==> src/rtl/fht_sched_pkg.sv <==
// Shared types for the FHT frame scheduler: per-buffer ownership states,
// core handshake FSM states and bank identifiers.
package fht_sched_pkg;

  typedef enum logic [2:0] {
    BUF_EMPTY,
    BUF_FILLING,
    BUF_FULL,
    BUF_FHT,
    BUF_DONE,
    BUF_UNLOAD
  } buf_state_t;

  typedef enum logic [1:0] {
    CORE_IDLE,
    CORE_START,
    CORE_WAIT_LOW,
    CORE_WAIT_HIGH
  } core_state_t;

  localparam logic BANK_A = 1'b0;
  localparam logic BANK_B = 1'b1;

  function automatic logic next_bank(input logic bank);
    return (bank == BANK_A) ? BANK_B : BANK_A;
  endfunction

endpackage

==> src/rtl/fht_sched_unload.sv <==
// Unload side of the frame scheduler: read address counter plus an RD_LAT-deep
// delay line that realigns valid/last with data emerging from the RAM.
module fht_sched_unload
  import fht_sched_pkg::*;
#(
  parameter int N_BIT  = 11,
  parameter int RD_LAT = 2
) (
  input  logic             iCLK,
  input  logic             iRESET,
  input  logic             i_active,
  input  logic             i_out_ready,
  output logic             o_rd_en,
  output logic [N_BIT-1:0] o_addr,
  output logic             o_rd_last,
  output logic             o_out_valid,
  output logic             o_out_last
);

  localparam logic [N_BIT-1:0] ADDR_ONE  = N_BIT'(1);
  localparam logic [N_BIT-1:0] ADDR_LAST = '1;

  logic [N_BIT-1:0]  r_addr;
  logic [RD_LAT-1:0] r_vld_line;
  logic [RD_LAT-1:0] r_last_line;
  logic              w_rd_en;
  logic              w_rd_last;

  assign w_rd_en     = i_active & i_out_ready;
  assign w_rd_last   = w_rd_en & (r_addr == ADDR_LAST);
  assign o_rd_en     = w_rd_en;
  assign o_addr      = r_addr;
  assign o_rd_last   = w_rd_last;
  assign o_out_valid = r_vld_line[RD_LAT-1];
  assign o_out_last  = r_last_line[RD_LAT-1];

  always_ff @(posedge iCLK) begin
    if (iRESET) begin
      r_addr      <= '0;
      r_vld_line  <= '0;
      r_last_line <= '0;
    end else begin
      if (w_rd_en) r_addr <= r_addr + ADDR_ONE;
      // stage 0 of the read-latency line; later stages just follow
      r_vld_line[0]  <= w_rd_en;
      r_last_line[0] <= w_rd_last;
      for (int i = 1; i < RD_LAT; i++) begin
        r_vld_line[i]  <= r_vld_line[i-1];
        r_last_line[i] <= r_last_line[i-1];
      end
    end
  end

endmodule

==> src/rtl/fht_frame_sched.sv <==
// Ping/pong frame scheduler around the FHT core: loader, core start/handshake
// FSM and buffer ownership live here; the unloader is a sub-module.
module fht_frame_sched
  import fht_sched_pkg::*;
#(
  parameter int N_BIT  = 11,
  parameter int RD_LAT = 2,
  parameter int RDY_TO = 4
) (
  input  logic             iCLK,
  input  logic             iRESET,
  input  logic             iIN_VALID,
  output logic             oIN_READY,
  output logic             oLOAD_WE,
  output logic             oLOAD_BANK,
  output logic [N_BIT-1:0] oLOAD_ADDR,
  output logic             oFHT_START,
  output logic             oFHT_BANK,
  input  logic             iFHT_RDY,
  input  logic             iOUT_READY,
  output logic             oRD_EN,
  output logic             oUNLOAD_BANK,
  output logic [N_BIT-1:0] oUNLOAD_ADDR,
  output logic             oOUT_VALID,
  output logic             oOUT_LAST,
  output logic             oERR
);

  localparam int               CW        = $clog2(RDY_TO + 1);
  localparam logic [CW-1:0]    CNT_ONE   = CW'(1);
  localparam logic [CW-1:0]    CNT_LAST  = CW'(RDY_TO - 1);
  localparam logic [N_BIT-1:0] ADDR_ONE  = N_BIT'(1);
  localparam logic [N_BIT-1:0] ADDR_LAST = '1;

  buf_state_t       r_buf [0:1];
  core_state_t      r_core;
  logic             r_load_ptr;
  logic             r_fht_ptr;
  logic             r_unload_ptr;
  logic [N_BIT-1:0] r_load_addr;
  logic [CW-1:0]    r_cnt;
  logic             r_fht_start;
  logic             r_err;

  logic w_load_we;
  logic w_unl_active;
  logic w_rd_en;
  logic w_rd_last;

  assign oIN_READY    = (r_buf[r_load_ptr] == BUF_EMPTY) || (r_buf[r_load_ptr] == BUF_FILLING);
  assign w_load_we    = iIN_VALID & oIN_READY;
  assign w_unl_active = (r_buf[r_unload_ptr] == BUF_DONE) || (r_buf[r_unload_ptr] == BUF_UNLOAD);

  assign oLOAD_WE     = w_load_we;
  assign oLOAD_BANK   = r_load_ptr;
  assign oLOAD_ADDR   = r_load_addr;
  assign oFHT_START   = r_fht_start;
  assign oFHT_BANK    = r_fht_ptr;
  assign oUNLOAD_BANK = r_unload_ptr;
  assign oRD_EN       = w_rd_en;
  assign oERR         = r_err;

  fht_sched_unload #(
    .N_BIT  (N_BIT),
    .RD_LAT (RD_LAT)
  ) u_unload (
    .iCLK        (iCLK),
    .iRESET      (iRESET),
    .i_active    (w_unl_active),
    .i_out_ready (iOUT_READY),
    .o_rd_en     (w_rd_en),
    .o_addr      (oUNLOAD_ADDR),
    .o_rd_last   (w_rd_last),
    .o_out_valid (oOUT_VALID),
    .o_out_last  (oOUT_LAST)
  );

  // Each stage only ever touches the buffer its own pointer names, and the
  // state encoding keeps those pointers on distinct buffers when both act.
  always_ff @(posedge iCLK) begin
    if (iRESET) begin
      r_buf[0]     <= BUF_EMPTY;
      r_buf[1]     <= BUF_EMPTY;
      r_core       <= CORE_IDLE;
      r_load_ptr   <= BANK_A;
      r_fht_ptr    <= BANK_A;
      r_unload_ptr <= BANK_A;
      r_load_addr  <= '0;
      r_cnt        <= '0;
      r_fht_start  <= 1'b0;
      r_err        <= 1'b0;
    end else begin
      r_fht_start <= 1'b0;

      if (w_load_we) begin
        r_load_addr <= r_load_addr + ADDR_ONE;
        if (r_load_addr == ADDR_LAST) begin
          r_buf[r_load_ptr] <= BUF_FULL;
          r_load_ptr        <= next_bank(r_load_ptr);
        end else begin
          r_buf[r_load_ptr] <= BUF_FILLING;
        end
      end

      case (r_core)
        CORE_IDLE: begin
          if ((r_buf[r_fht_ptr] == BUF_FULL) && iFHT_RDY) begin
            r_buf[r_fht_ptr] <= BUF_FHT;
            r_fht_start      <= 1'b1;
            r_core           <= CORE_START;
          end
        end
        CORE_START: begin
          r_cnt  <= CNT_ONE;
          r_core <= CORE_WAIT_LOW;
        end
        CORE_WAIT_LOW: begin
          // once the core has timed out we park here until reset
          if (!r_err) begin
            if (!iFHT_RDY)             r_core <= CORE_WAIT_HIGH;
            else if (r_cnt == CNT_LAST) r_err <= 1'b1;
            else                        r_cnt <= r_cnt + CNT_ONE;
          end
        end
        CORE_WAIT_HIGH: begin
          if (iFHT_RDY) begin
            r_buf[r_fht_ptr] <= BUF_DONE;
            r_fht_ptr        <= next_bank(r_fht_ptr);
            r_core           <= CORE_IDLE;
          end
        end
        default: r_core <= CORE_IDLE;
      endcase

      if (w_rd_last) begin
        r_buf[r_unload_ptr] <= BUF_EMPTY;
        r_unload_ptr        <= next_bank(r_unload_ptr);
      end else if (w_rd_en) begin
        r_buf[r_unload_ptr] <= BUF_UNLOAD;
      end
    end
  end

endmodule

==> config.mk <==
export PLATFORM = asap7
export DESIGN_NAME = fht_frame_sched
export DESIGN_NICKNAME = d
export VERILOG_FILES = /design/src/rtl/fht_sched_pkg.sv /design/src/rtl/fht_sched_unload.sv /design/src/rtl/fht_frame_sched.sv
export SDC_FILE = /design/constraint.sdc
export NUM_CORES = 1
export LEC_CHECK = 0
export BUFFER_PORTS_ARGS = -buffer_cell BUFx2_ASAP7_75t_R
export CELL_PAD_IN_SITES_DETAIL_PLACEMENT = 0
export CELL_PAD_IN_SITES_GLOBAL_PLACEMENT = 1
export CORE_MARGIN = 1
export CORE_UTILIZATION = 40
export CORNER = BC
export CTS_CLUSTER_SIZE = 14
export DETAILED_ROUTE_END_ITERATION = 7
export GPL_TIMING_DRIVEN = 1
export PLACE_DENSITY_LB_ADDON = 0.1
export SYNTH_ARGS = -nofsm -noshare
export SYNTH_HDL_FRONTEND = slang
export SYNTH_SLANG_ARGS = --single-unit
export TNS_END_PERCENT = 10
==> constraint.sdc <==
# times in ps, capacitances in fF
create_clock -name iCLK -period 204 [get_ports iCLK]
set_input_delay 20.4 -clock iCLK [delete_from_list [all_inputs] [get_ports iCLK]]
set_output_delay 20.4 -clock iCLK [all_outputs]
set_load 0.5 [all_outputs]
# Word level (Yosys, flattened, before mapping)
# Memory sizes are Yosys's and may differ from the RTL's. A register that Yosys moved wholly into a read port is not among the register bits.
# Cells that the tools add are included.
# word_totals
ff_bits,36
ramBits,6
inputBits,5
out_inout_bits,32
word_cells,104
memories,1
# mem_list
name,depth,word_bits,read_ports,rd_ports_with_merged_regs,write_ports,line_no,rtl
r_buf,2,3,3,3,3,fht_frame_sched.sv:35,buf_state_t r_buf [0:1];
# op_classes
add_sub_neg,3
eq_ne,16
n_mux,55
bitwise_logic,6
n_reduce_logical,12
# ops
operator,count
$mux 1,41
$mux 3,8
$add 11x1->11 const B,2
$eq 11x11->1 const B,2
$ne 2x2->1 const B,6
$mux 2,4
$pmux 2 s4,1
$reduce_and 4->1,2
$eq 3x2->1 const B,2
$eq 3x3->1 const B,2
$pmux 3 s2,1
$reduce_or 3->1,2
$eq 2x2->1 const B,2
$reduce_and 2->1,2
$add 3x1->3 const B,1
$and 1x1->1,3
$eq 3x1->1 const B,1
$logic_not 3->1,1
$or 1x1->1,3
$eq 2x1->1 const B,1
$logic_not 2->1,1
$logic_or 1x1->1,2
$reduce_bool 2->1,1
$logic_and 1x1->1,1

# Logic depth before layout (Yosys ltp)
# Gate-level depths: netlist (run 1).
# logic_depth
depth_word,9
depth_mapped,8
depth_no_buf,6

# By module
# From an unflattened synthesis (run 1), not the netlist that was laid out.
# hier_totals
hier_cells,262
area_unflattened_um2,33.563
# modules_own_cells
mod,n_inst,cells_each,area_each_um2,seq_area_each_um2
fht_frame_sched,1,188,23.867,8.748
fht_sched_unload,1,74,9.696,4.374

# Worst setup path after synthesis (run 1)
# Ideal clock, no wire load.
# synth_timing
path_type,register -> register
start,memory r_buf[0][1] (netlist bit)
end,register with a tool-made name
setup_time_ps,15.2
arrival_time_ps,193.0
required_ps,188.8
path_slack_ps,-4.2
path_stages_with_launch,9
n_path_buf,2
period_less_slack_ps,208.2
cell_sequence,DFFHQNx1 > INVx2 > OR3x1 > AO21x1 > BUFx6f > OR5x1 > BUFx6f > OAI21x1 > AND3x2
# synth_rtl
element,line_no
start: declaration,fht_frame_sched.sv:35

==> results of run 1 <==
-- final timing paths --
path | to | cells past startpoint | start | slack (ps)
setup / recovery | u_unload.r_last_line[0] | 7 | r_buf[0][1] | 6
hold / removal | r_core[0] | 4 | iFHT_RDY | 12
setup reg to reg | u_unload.r_last_line[0] | 7 | r_buf[0][1] | 6
hold reg to reg | u_unload.r_last_line[1] | 1 | u_unload.r_last_line[0] | 35
-- tightest hold or removal path: cells and delay by family --
family,cells,cell delay [ps]
AOI/OAI and AO/OA,2,26
and+or+nand+nor,1,6
buffers and inverters,1,15
-- kinds of logic (layout without fill, tap and decap cells) --
logic type | Yosys count | in the layout | share of synthesized area (%)
compound gates | 45 | 45 | 16.7
buf+inv | 54 | 108 | 8.88
xor+xnor | 8 | 8 | 4.03
simple gates | 101 | 101 | 29.6
flops | 45 | 45 | 40.8
-- cell usage in the layout, fill, tap and decap left out, drive strengths merged, types with 2 or more instances in the layout --
cell type | Yosys | routed
BUF | 11 | 62
INV | 43 | 46
DFFHQN | 45 | 45
AND3 | 21 | 21
OR3 | 18 | 18
AND2 | 15 | 15
NOR2 | 12 | 12
NAND2 | 12 | 12
OAI21 | 11 | 11
OA211 | 8 | 8
OA21 | 8 | 8
XNOR2 | 8 | 8
OR4 | 7 | 7
AO21 | 7 | 7
NOR3 | 5 | 5
AOI21 | 5 | 5
OR2 | 4 | 4
OR5 | 3 | 3
AND4 | 2 | 2
AND5 | 2 | 2
AO211 | 2 | 2
-- power by group through the flow --
| stage | combinational, mW | clock, mW | sequential (mW) |
|---|---|---|---|
| finish | 0.0305 | 0.168 | 0.335 |
| global route | 0.0323 | 0.178 | 0.335 |
| CTS | 0.0304 | 0.171 | 0.335 |
| detailed placement | 0.0303 | 0 | 0.348 |
| global placement | 0.0303 | 0 | 0.348 |
| floorplan | 0.0234 | 0 | 0.348 |
-- per-stage QoR --
step	setup TNS, ps	cells	utilization (%)
2_1_floorplan	-11.1	253	-
3_3_place_gp	0	361	48.7
3_5_place_dp	0	361	48.7
4_1_cts	0	370	49.6
5_1_grt	0	371	49.8
6_report	0	371	49.8
-- state kept, by name, summed over array words and instances (netlist names), 2 cells and up, named ones only --
signal,cells
oLOAD_ADDR,11
r_buf,6
r_cnt,3
r_core,2
u_unload.o_addr,11
u_unload.r_last_line,2
u_unload.r_vld_line,2
-- area by class of cell --
type	instances	area share [%]
flip-flops and latches	45	34.2
repair buffers	57	12.1
clock inverters	3	0.684
well taps	64	4.87
multi-input cells	154	42.2
inverters	43	4.98
clock buffers	5	0.951
-- timing repair --
| action | 4_1_cts | 5_1_grt |
|---|---|---|
| resized for setup | 0 | 3 |
| pin swaps | 0 | 1 |
| hold buffers | 0 | 1 |
| setup buffers | 1 | 0 |
| setup endpoints to repair | 1 | 2 |
| hold endpoints to repair | 0 | 1 |
-- per-layer routing --
metal | wire length (um) | vias up | global-route usage, %
M1 | - | 946 | -
M2 | 262 | 1181 | 14.3
M3 | 268 | 74 | 11.3
M4 | 26 | 23 | 1.83
M5 | 17 | 0 | 2.07
M6 | 0 | 0 | 0
M7 | 0 | - | 0
==> qor.txt, run 1 <==
post-synthesis sequential area ratio: 40.8%
drc violations: 0
I/O pin count: 37
Syn Nets: 258
number of synthesis warnings: 1
static leakage: 25.2 nW
Post-DRT Antenna Nets: 0
dpl cell area: 37.5 um2
Cell Pwr Density: 13900 nW/um2
Top FF cell, synth: DFFHQNx1
Period Utilization, post-route: 97.2%
worst skew pair latency: 42 ps
Fin. Hold Viols: 0
Worst Tran Pin Value: 52.0 ps
Max-Slew Margin vs Limit: 83.7%
RSZ-0062 raised after global routing: no
vias in the first global route: 2173
cell repeated most along the worst path: OR3x1
Setup crit end kind: flip-flop
clock-pin slew on the worst setup and hold paths: 34 ps
Peak Freq: 5.04 GHz
die area: 120 um2
Starting Density: 41.8%
worst min-delay path class: input pin to flip-flop
TritonRoute pass-1 iters: 2
gp weighted congestion: 0.529
CP cell instances: INVx2, OR3x1, AO21x2, BUFx6f, OR3x1, OR5x1, NOR3x1
IO buf count: 36
Critical Path RT: 236 ps
Post-synth ARST share: 0%
crit path max fanout: 5
setup ws final: 5.68 ps
Net Sw Frac: 26.6%
top cell type's share of synthesized area: 40.8%
Die Y-Extent: 11.0 um
GRT Util Overall: 6.06%
Setup-failing EPs final: 0
H-tree Lvls: 2
Max Cap Viol: 0
Max IR drop VDD: 4.37 mV
DP Worst Slack: 6.88 ps
critical path's top delay family: simple AND/OR/NAND/NOR gates
share of layout cells above drive strength 1: 37.8%
Final Instance Area: 38.3 um2
Seq pwr share: 62.8%
count leader, synth: DFFHQNx1
CTS Root Buffer Type: BUFx2
First DRT Iteration DRCs: 42
internal power: 0.391 mW
Crit Path Class: flip-flop to flip-flop
WP buf/inv: 2
wire per inst: 1.55 um
commonest cells in the netlist: 45 x DFFHQNx1, 42 x INVx1, 18 x AND3x1, 18 x OR3x1, 15 x AND2x2
# diodes: 0
slowest cell on the critical path: DFFHQNx1
flip-flop and latch area: 13.1 um2
TritonCTS clock tree: done
CORE AREA: 77.0 um2
clock power share: 31.5%
Comb power frac: 5.7%
clock sink total: 45
Synth area leaders: DFFHQNx1 41%, INVx1 5.7%, AND3x1 4.9%
nets@finish: 311
Worst EP arrival: 230 ps
Pins Over Slew Limit: 0
sw power: 0.142 mW
cts bufs inserted: 5
FILL cells: 467
gr ovfl total: 0
flops & latches, synth: 45
Pwr Total: 0.533 mW
synthesized area per cell: 0.127 um2
first-pass GRT wire length: 955 um
CP max stage delay: 51 ps
Mapped Cells: 253
Netlist cell types: 30
Synth-to-Final Area Change: 19.2%
hold_ws: 11.7 ps
largest net degree at the start of global routing: 29
final WL: 574 um
Clock Path Buffers: 2
Yosys top cell by area: DFFHQNx1
via count: 2224
Worst setup SP type: flip-flop
status: finished clean
Period minus WS final: 198 ps
Final HPWL DP: 437 um
clk_skew: 3.71 ps
Multi-input gate area: 16.2 um2
Die X: 11.0 um
# rows: 32
drt via density: 5.99
Netlist Area Pre-Place: 32.2 um2
Power figures use the tool's default switching activity.
==> run 2: changes to the inputs <==
- CORE_UTILIZATION: 40 -> 41
- SYNTH_HIERARCHICAL: unset -> 1
- SYNTH_MINIMUM_KEEP_SIZE: unset -> 0
==> run 2 against run 1 <==
  * The flow now finishes with violations (negative setup slack)
  * Final area increased by 6.2%
  * Utilization rose by 0.87 points
  * Sequential cell count stayed put
  * Setup slack worse by 22 ps
==> qor.txt, run 2 <==
post-synthesis sequential area ratio: 39.1% (-1.7 points)
Netlist Area Pre-Place: 33.6 um2 (+4.4%)
Worst EP arrival: 262 ps (+32 ps)
Die X: 11.0 um (+0.73%)
grt peak-use layer: M2
worst min-delay path class: input pin to flip-flop
clock power share: 37.3% (+5.8 points)
Netlist cell types: 35 (+17%)
Worst setup SP type: flip-flop
Setup crit end kind: flip-flop
flops & latches, synth: 45 (unchanged)
I/O pin count: 37 (unchanged)
M4 Track Usage GR: 2.10% (+0.27 points)
CORE AREA: 80.4 um2 (+4.4%)
FILL cells: 469 (+0.43%)
synthesized area per cell: 0.128 um2 (+0.77%)
Period Utilization, post-route: 108% (+11 points)
IO buf count: 36 (unchanged)
Top FF cell, synth: DFFHQNx1
M2 Wirelength: 261 um (-0.38%)
Clock Path Buffers: 2 (unchanged)
nets@finish: 327 (+5.1%)
setup ws final: -16.1 ps (-21.8 ps)
Final Instance Area: 40.7 um2 (+6.2%)
die area: 122 um2 (+1.5%)
clock-pin slew on the worst setup and hold paths: 31 ps (-2 ps)
vias in the first global route: 2283 (+5.1%)
status: finished with violations
M4 Wirelength: 35 um (+35%)
number of synthesis warnings: 33 (+32)
dpl cell area: 39.5 um2 (+5.4%)
Yosys top cell by area: DFFHQNx1
gp weighted congestion: 0.539 (+1.8%)
drt via density: 6.05 (+0.86%)
count leader, synth: INVx1
Syn Nets: 267 (+3.5%)
share of layout cells above drive strength 1: 41.0% (+3.2 points)
Post-synth ARST share: 0% (unchanged)
TritonCTS clock tree: done
Peak Freq: 4.54 GHz (-9.9%)
Synth-to-Final Area Change: 21.3%
worst skew pair latency: 42 ps (about the same)
Die Y-Extent: 11.0 um (+0.73%)
Post-DRT Antenna Nets: 0 (unchanged)
RSZ-0062 raised after global routing: yes
WL M3: 300 um (+12%)
Comb power frac: 5.8% (about the same)
commonest cells in the netlist: 48 x INVx1, 45 x DFFHQNx1, 20 x AND2x2
largest net degree at the start of global routing: 16 (-45%)
first-pass GRT wire length: 1.02 mm (+7.2%)
Starting Density: 41.8% (about the same)
via count: 2346 (+5.5%)
cts bufs inserted: 5 (unchanged)
most common cell after layout, fill and taps aside: INVx1
Critical Path RT: 246 ps (+10 ps)
# rows: 33 (+3.1%)
internal power: 0.452 mW (+16%)
TritonRoute pass-1 iters: 4 (+2)
top cell type's share of synthesized area: 39.1% (-1.7 points)
H-tree Lvls: 2 (unchanged)
Pins Over Slew Limit: 0 (unchanged)
drc violations: 0 (unchanged)
First DRT Iteration DRCs: 21 (-50%)
Seq pwr share: 56.9% (-5.9 points)
sw power: 0.137 mW (-3.3%)
M2 Use GR: 14.5% (+0.20 points)
Max IR drop VDD: 4.86 mV (+11%)
final WL: 614 um (+7.0%)
gr ovfl total: 0 (unchanged)
Setup-failing EPs final: 8 (+8)
Mapped Cells: 262 (+3.6%)
# diodes: 0 (unchanged)
most frequent cells in the layout: 47 x INVx1, 45 x DFFHQNx1, 40 x BUFx2, 24 x BUFx3, 20 x AND2x2
Worst Tran Pin Value: 56.5 ps (+4.43 ps)
Max-Slew Margin vs Limit: 82.3% (-1.4 points)
failing checks: negative setup slack
grt M3 use: 12.9% (+1.5 points)
CTS Root Buffer Type: BUFx2
Crit Path Class: flip-flop to flip-flop
Net Sw Frac: 23.3% (-3.3 points)
clock sink total: 45 (unchanged)
Fin. Hold Viols: 0 (unchanged)
clk_skew: 4.36 ps (+0.654 ps)
GRT Util Overall: 6.42% (+0.36 points)
wire per inst: 1.58 um (+2.3%)
Final HPWL DP: 479 um (+9.4%)
Cell Pwr Density: 14500 nW/um2 (+4.1%)
fin util: 50.7% (+0.87 points)
Synth area leaders: DFFHQNx1 39%, INVx1 6.3%, AND2x2 5.2%
crit path max fanout: 4 (-1)
Max Cap Viol: 0 (unchanged)
Period minus WS final: 220 ps (+21.8 ps)
static leakage: 27.8 nW (+10%)
## run 2: metrics by stage
step	hold WS (ps)	total power, mW	TNS, ps	instances	setup WS (ps)
CTS	3.09	0.594	-67.4	388	-15.5
global route	3.12	0.603	-133	388	-24.2
finish	3.60	0.589	-69.0	388	-16.1
global placement	33.3	0.382	-57.9	380	-15.6
floorplan	15.6	0.373	-274	262	-48.6
detailed placement	33.4	0.383	-76.5	380	-19.5
## run 2: layout make-up
class / count / area [um2] / share of cell area [%]
inverters: 49 / 2.20 / 5.41
clock inverters: 1 / 0.102 / 0.251
well taps: 66 / 1.92 / 4.73
repair buffers: 62 / 5.09 / 12.5
clock buffers: 6 / 0.802 / 1.97
flip-flops and latches: 45 / 13.1 / 32.2
multi-input cells: 159 / 17.5 / 42.9
## run 2: kinds of logic after synthesis
group                     after synthesis  synth area share, %
AOI/OAI and AO/OA                      39                 14.1
xor gates and xnor gates               15                 7.43
buffers and inverters                  58                 8.82
DFF                                    45                 39.1
and+or+nand+nor                       105                 30.6
## run 2: critical path, cell delays in order (launching register included)
cell and delay (ps):
DFFHQNx1 43, INVx1 12, OR3x1 22, NAND2x1 12, NAND2x1 10, OR4x1 28
NOR2x1 14, NOR2x1 11, OR3x1 25, AND5x1 19, AO221x1 22
## run 2: per-layer routing
metal	vias to the layer above	part of all wire (%)
M1	988	-
M3	86	49
M6	0	0
M5	0	2.6
M2	1247	43
M7	-	0
M4	25	5.7
## run 2: timing repair
item	CTS	global route
setup buffers	0	0
cloned	0	0
pin swaps	3	1
hold buffers	1	0
hold endpoints to repair	5	0
resized for setup	8	0
endpoints found under the setup margin	8	12
## run 2: worst paths after layout
kind	startpoint	end	slack, ps	cells past startpoint
min	iFHT_RDY	r_core[0]	4	3
max reg2reg	r_buf[1][1]	r_buf[0][2]	-16	10
max	r_buf[1][1]	r_buf[0][2]	-16	10
min reg2reg	u_unload/r_vld_line[0]	u_unload/r_vld_line[1]	35	1
## run 2: power by group through the flow
stage	Clock (mW)	Sequential [mW]	Combinational, mW
5_1_grt	0.231	0.336	0.0358
3_5_place_dp	0	0.349	0.0339
3_3_place_gp	0	0.349	0.0338
6_report	0.220	0.336	0.0341
2_1_floorplan	0	0.348	0.0242
4_1_cts	0.224	0.336	0.0346
